$ cat src/rtl/mux_arbiter_rr.sv
// Round-robin arbiter that drives the one-hot SEL of a 4:1 mux. Grants last until REQ drops, followed by a one-cycle gap.
// Optional grant timeout is compiled in with `define ARB_TIMEOUT_EN (limit set by MAX_GRANT).
module mux_arbiter_rr #(
    parameter logic [7:0] MAX_GRANT = 8'd16
) (
    input  logic       CLK,
    input  logic       RST,
    input  logic [3:0] REQ,
    output logic [3:0] SEL,
    output logic [1:0] GRANT_IDX,
    output logic       BUSY,
    output logic       TIMEOUT
);

    typedef enum logic [1:0] {IDLE, GRANT, GAP} state_t;

    state_t     state, state_nxt;
    logic [1:0] ptr, ptr_nxt;
    logic [1:0] win_idx, cand, idx_nxt;
    logic [3:0] sel_nxt;
    logic       win_vld, busy_nxt, hold, expire;

    if (MAX_GRANT == 8'd0) begin : g_bad_max_grant
        $error("MAX_GRANT must be in 1..255");
    end

    assign hold = REQ[GRANT_IDX];

    // Search order ptr, ptr+1, ptr+2, ptr+3; descending loop so the nearest hit wins.
    always_comb begin
        win_vld = 1'b0;
        win_idx = ptr;
        cand    = ptr;
        for (int k = 3; k >= 0; k--) begin
            cand = ptr + 2'(k);
            if (REQ[cand]) begin
                win_vld = 1'b1;
                win_idx = cand;
            end
        end
    end

`ifdef ARB_TIMEOUT_EN
    logic [7:0] grant_cnt;
    logic       timeout_q;

    assign expire = (state == GRANT) && hold && (grant_cnt == MAX_GRANT - 8'd1);

    always_ff @(posedge CLK or posedge RST) begin
        if (RST) begin
            grant_cnt <= 8'd0;
            timeout_q <= 1'b0;
        end else begin
            grant_cnt <= (state == GRANT) ? grant_cnt + 8'd1 : 8'd0;
            timeout_q <= expire;
        end
    end

    assign TIMEOUT = timeout_q;
`else
    assign expire  = 1'b0;
    assign TIMEOUT = 1'b0;
`endif

    always_comb begin
        state_nxt = state;
        sel_nxt   = SEL;
        idx_nxt   = GRANT_IDX;
        busy_nxt  = BUSY;
        ptr_nxt   = ptr;
        case (state)
            IDLE, GAP: begin
                if (win_vld) begin
                    state_nxt = GRANT;
                    sel_nxt   = 4'b0001 << win_idx;
                    idx_nxt   = win_idx;
                    busy_nxt  = 1'b1;
                end else begin
                    state_nxt = IDLE;
                    sel_nxt   = 4'b0000;
                    idx_nxt   = 2'd0;
                    busy_nxt  = 1'b0;
                end
            end
            GRANT: begin
                // Winner stays latched; only its own REQ (or the timeout) ends the grant.
                if (!hold || expire) begin
                    state_nxt = GAP;
                    sel_nxt   = 4'b0000;
                    idx_nxt   = 2'd0;
                    busy_nxt  = 1'b0;
                    ptr_nxt   = GRANT_IDX + 2'd1;
                end
            end
            default: begin
                state_nxt = IDLE;
                sel_nxt   = 4'b0000;
                idx_nxt   = 2'd0;
                busy_nxt  = 1'b0;
            end
        endcase
    end

    always_ff @(posedge CLK or posedge RST) begin
        if (RST) begin
            state     <= IDLE;
            SEL       <= 4'b0000;
            GRANT_IDX <= 2'd0;
            BUSY      <= 1'b0;
            ptr       <= 2'd0;
        end else begin
            state     <= state_nxt;
            SEL       <= sel_nxt;
            GRANT_IDX <= idx_nxt;
            BUSY      <= busy_nxt;
            ptr       <= ptr_nxt;
        end
    end

endmodule

$ cat config.mk
export PLATFORM = asap7
export DESIGN_NAME = mux_arbiter_rr
export DESIGN_NICKNAME = d
export VERILOG_FILES = /design/src/rtl/mux_arbiter_rr.sv
export SDC_FILE = /design/constraint.sdc
export NUM_CORES = 1
export LEC_CHECK = 0
export BUFFER_PORTS_ARGS = -buffer_cell BUFx4_ASAP7_75t_R
export CAP_MARGIN = 20
export CORE_UTILIZATION = 48
export CORNER = WC
export CTS_CLUSTER_SIZE = 14
export DETAILED_ROUTE_END_ITERATION = 7
export PLACE_DENSITY = 0.74
export SLEW_MARGIN = 25
export SYNTH_ARGS = -nofsm -noshare
export SYNTH_HDL_FRONTEND = slang
export SYNTH_SLANG_ARGS = --single-unit
$ cat constraint.sdc
# times in ps, capacitances in fF
create_clock -name CLK -period 340 [get_ports CLK]
set_input_delay 102 -clock CLK [delete_from_list [all_inputs] [get_ports CLK]]
set_output_delay 102 -clock CLK [all_outputs]
set_load 0.5 [all_outputs]
=== Word level (Yosys, flattened, before mapping) ===
Index checks and enable logic that the tools add are counted.

* $lt $le $gt $ge: 5
* Bitwise gates (word level): 1
* Eq/ne operators: 3
* Shifts and indexed selects: 1
* Reduce and logical (&&, ||, !) cells: 3
* Multiplexer cells: 30
* $add $sub $neg: 4

{| class="wikitable"
|+ Operator list
! cell !! count
|-
| $lt A2 B3 Y1 const B || 5
|-
| $mux W2 || 7
|-
| $mux W1 || 12
|-
| $bmux W1 S2 || 5
|-
| $mux W4 || 2
|-
| $pmux W2 S2 || 2
|-
| $pmux W4 S2 || 1
|-
| $add A2 B1 Y2 const B || 2
|-
| $add A2 B2 Y2 const B || 2
|-
| $shl A1 B2 Y4 const A || 1
|-
| $eq A2 B1 Y1 const B || 1
|-
| $eq A2 B2 Y1 const B || 1
|-
| $logic_not A2 Y1 || 1
|-
| $ne A2 B2 Y1 const B || 1
|-
| $pmux W1 S2 || 1
|-
| $reduce_and A2 Y1 || 1
|-
| $reduce_or A2 Y1 || 1
|-
| $not A1 Y1 || 1
|}

* Input port bits: 6
* Bits in registers: 11

=== Longest topological paths before layout ===
* Depth after elaboration: 10
* Gate-level depth with buffers: 7
* Depth with buffers taken out: 5

=== Least setup slack after synthesis ===
Ideal clock, no wire load.

* Kind: register to register
* Start point: register GRANT_IDX[0]
* End point: register ptr[0]
* Slack: -26.8 ps
* Setup time: 34.1 ps
* Path buffers: 1
* Stages on the path, launching flop included: 6
* Required time: 305.9 ps
* Data arrival time: 332.8 ps
* Cells stage by stage: DFFASRHQNx1 OA211x2 OA211x2 BUFx6f NAND2x1 OA21x2

* Cells in the longest elaborated chain, start to end: 4
* Elaborated cells between the ends (all ways): 5

{| class="wikitable"
|+ RTL lines
! what !! line !! RTL
|-
| start: declaration || 10 || <nowiki>output logic [1:0] GRANT_IDX,</nowiki>
|-
| start signal: assignment || 114 || <nowiki>GRANT_IDX <= idx_nxt;</nowiki>
|-
| $bmux W1 S2 || 27 || <nowiki>assign hold = REQ[GRANT_IDX];</nowiki>
|-
| $mux W1 (not written as such) || 27 ||
|-
| $not A1 Y1 (no source line) || - ||
|-
| $reduce_and A2 Y1 (no source line) || - ||
|-
| end signal: assignment || 116 || <nowiki>ptr <= ptr_nxt;</nowiki>
|-
| end: declaration || 18 || <nowiki>logic [1:0] ptr, ptr_nxt;</nowiki>
|}

Several ways; a longest one is shown, not always the timed one. The select of a mux whose other input is x is not followed.
A chain may end at the register's enable or synchronous reset.

=== Final worst setup path ===
* Start point: register GRANT_IDX[0]
* End point: register SEL[2]

* Cells in the longest elaborated chain, start to end: 3

{| class="wikitable"
|+ RTL lines
! what !! line !! RTL
|-
| $bmux W1 S2 || 27 ||
|-
| $mux W1 (not written as such) || 27 ||
|-
| $ne A2 B2 Y1 (no source line) || - ||
|-
| end signal: assignment || 113 || <nowiki>SEL <= sel_nxt;</nowiki>
|-
| end: declaration || 9 || <nowiki>output logic [3:0] SEL,</nowiki>
|}

No other way between the ends. The select of a mux whose other input is x is not followed.

==> impl_metrics.py <==
metrics = {
    "drt": {
        "route.m4.wl_um": 19,
        "drc": 0,
        "viasPerCell": 5.11,
        "wl_m3_um": 81,
        "avgRoutedWirePerCell_um": 1.21,
        "routed_wl_um": 161,
        "dr.pass1.iters": 3,
        "via_count": 679,
        "drt_iter0_drc": 23,
        "wl_m2_um": 55,
        "ant_nets": 0,
    },
    "placement": {
        "io_buffer_count": 12,
        "placed_area_um2": 12.1,
        "gp_congestion": 0.495,
        "hpwl_um": 140,
        "dp_slack_ps": -50.8,
    },
    "pwr": {
        "vdd_drop_max_v": 0.00438,
        "leakagePower_nw": 130,
        "power.density_nw_per_um2": 13500,
    },
    "worst_setup_path": {
        "critPathKind": "reg -> reg",
        "critPathCaptureType": "register",
        "worstPathRequired_ps": 362,
        "worstPathMaxFanout": 7,
        "startpoint_type": "register",
        "cp.arrival_ps": 376,
    },
    "timing": {
        "fin_skew_ps": 3.79,
        "max_freq_ghz": 2.83,
        "slew_viol_final": 0,
        "tightest_slew_ps": 128,
        "setup_violations": 10,
        "slew_headroom": 0.599,
        "rsz0062_at_grt": "yes",
        "fin_ws_ps": -13.5,
        "fin_crit_ps": 354,
        "hold_violations": 0,
        "post-route-period-util": 1.04,
    },
    "layout": {
        "area_growth_pct": 40.9,
        "design_area_um2": 12.8,
        "layout-drive-gt1-share": 0.456,
        "final_nets": 111,
        "antenna_cells": 0,
    },
    "global_routing": {
        "grt_use_total": 0.0542,
        "grt_max_degree": 11,
        "grt_pass1_vias": 668,
        "grt_pass1_wl_um": 278,
        "overflow": 0,
    },
    "clocking": {
        "insertion_delay_ps": 56,
        "cts-buffers-inserted": 3,
        "cts_tree": "built",
        "clkTransAtPathRegs_ps": 25,
        "cts_hold_buf": 0,
        "clockBufferDepth": 2,
        "cts_sinks": 10,
        "ctsHtreeMaxLevel": 1,
        "root_buffer": "BUFx2",
    },
    "run_status": {
        "status": "finished with violations",
        "violations": "negative setup slack",
    },
    "run": {
        "cap_violations": 0,
    },
    "synth": {
        "yosysWarnings": 1,
        "synth_seq_area_share": 0.419,
        "synth_common_cells": "INVx1, DFFASRHQNx1, NAND2x1",
        "synth_area_um2": 9.05,
        "synthCells": 66,
        "async_reset_ff_frac": 1.00,
        "synth.area.top_cells": "DFFASRHQNx1, OAI22x1, INVx1, NAND2x1, BUFx6f",
        "yosysTopAreaCellShare": 0.419,
        "ys.flop_type": "DFFASRHQNx1",
        "yosysTopAreaCell": "DFFASRHQNx1",
        "synth.most_common_cell": "INVx1",
        "ys_seq_elements": 10,
        "synth.avg_cell_area_um2": 0.137,
        "synth_cell_types": 21,
    },
    "die": {
        "core_um2": 17.3,
        "die_h_um": 6.34,
        "num_rows": 15,
        "design.die.area_um2": 40.2,
        "die_x_um": 6.34,
        "floorplan.initialDensity": 0.524,
        "io-pin-count": 14,
    },
    "worst_hold_path": {
        "hp-class": "reg -> reg",
    },
}
## registers in the layout (all words and copies together) (netlist names)
name and flops:
GRANT_IDX 2, SEL 4, ptr 2, state 2
## cell families (layout without fill, tap and decap cells)
kind of cell           count (synthesis)  count (layout)  synth area share
buffers and inverters                 19              47             0.138
XOR/XNOR                               1               1            0.0177
AND/OR/NAND/NOR                       12              12             0.124
AO/OA/AOI/OAI                         22              22             0.291
other                                  2              11           0.00966
flip-flops                            10              10             0.419
## report_power, final
group / internal [W] / switching (W)
clock network: 0.00000702 / 0.00000764
logic: 0.0000588 / 0.0000459
registers: 0.0000432 / 0.00000904
## per-layer routing
layer / up-vias / share of wire / track usage
M1: 278 / - / -
M2: 355 / 0.34 / 0.107
M3: 38 / 0.50 / 0.107
M4: 8 / 0.12 / 0.0361
M5: 0 / 0.031 / 0.0158
M6: 0 / 0 / 0
M7: - / 0 / 0
## worst paths after layout
kind	start	cells past startpoint	end	slack (ps)
min in group asynchronous	RST	2	GRANT_IDX[0]$_DFFE_PP0P_	86
min	SEL[2]$_DFFE_PP0P_	1	SEL[2]$_DFFE_PP0P_	81
max in group asynchronous	RST	2	SEL[2]$_DFFE_PP0P_	223
max reg2reg	GRANT_IDX[0]$_DFFE_PP0P_	5	SEL[2]$_DFFE_PP0P_	-14
max	GRANT_IDX[0]$_DFFE_PP0P_	5	SEL[2]$_DFFE_PP0P_	-14
min reg2reg	SEL[2]$_DFFE_PP0P_	1	SEL[2]$_DFFE_PP0P_	81
## placed cells by master, fill, tap and decap left out
master / instances
AO21x1: 4
AO222x2: 1
AO22x1: 3
BUFx2: 15
BUFx3: 3
BUFx4: 10
BUFx4f: 1
BUFx6f: 3
DFFASRHQNx1: 10
INVx1: 12
INVx2: 2
INVx6: 1
NAND2x1: 6
NAND2x2: 1
NOR2x1: 2
OA211x2: 3
OA21x2: 4
OAI21x1: 2
OAI22x1: 5
OR2x2: 2
OR4x1: 1
TIEHIx1: 10
TIELOx1: 1
XNOR2x2: 1
## layout make-up
| class | count | area (um^2) |
|---|---|---|
| Inverter | 15 | 0.758 |
| Tap cell | 30 | 0.875 |
| Timing Repair Buffer | 29 | 2.71 |
| Tie cell | 11 | 0.481 |
| Sequential cell | 10 | 3.79 |
| Multi-Input combinational cell | 35 | 3.92 |
| Fill cell | 105 | 4.52 |
| Clock buffer | 3 | 0.219 |
## timing repair
item	in CTS	in global routing
resized for setup	7	2
endpoints found under the setup margin	11	11
setup buffers	2	1
pin swaps	5	3
## per-stage QoR
step,std cells,power [W],hold WS (ps),setup TNS (ps),util
3_5_place_dp,127,0.000150,83.1,-296,0.702
6_report,133,0.000172,81.0,-93.1,0.738
4_1_cts,132,0.000171,81.7,-124,0.732
2_1_floorplan,75,0.000124,79.5,-161,-
5_1_grt,133,0.000179,85.0,-183,0.738
3_3_place_gp,127,0.000149,82.4,-277,0.702
## worst max-delay path, cell delays in order, from the launching register on
cell         delay (ps)
DFFASRHQNx1         118
INVx6                20
OA211x2              60
OR4x1                63
BUFx6f               36
OAI22x1              20
Note: power is estimated with default switching activity, not from simulation.
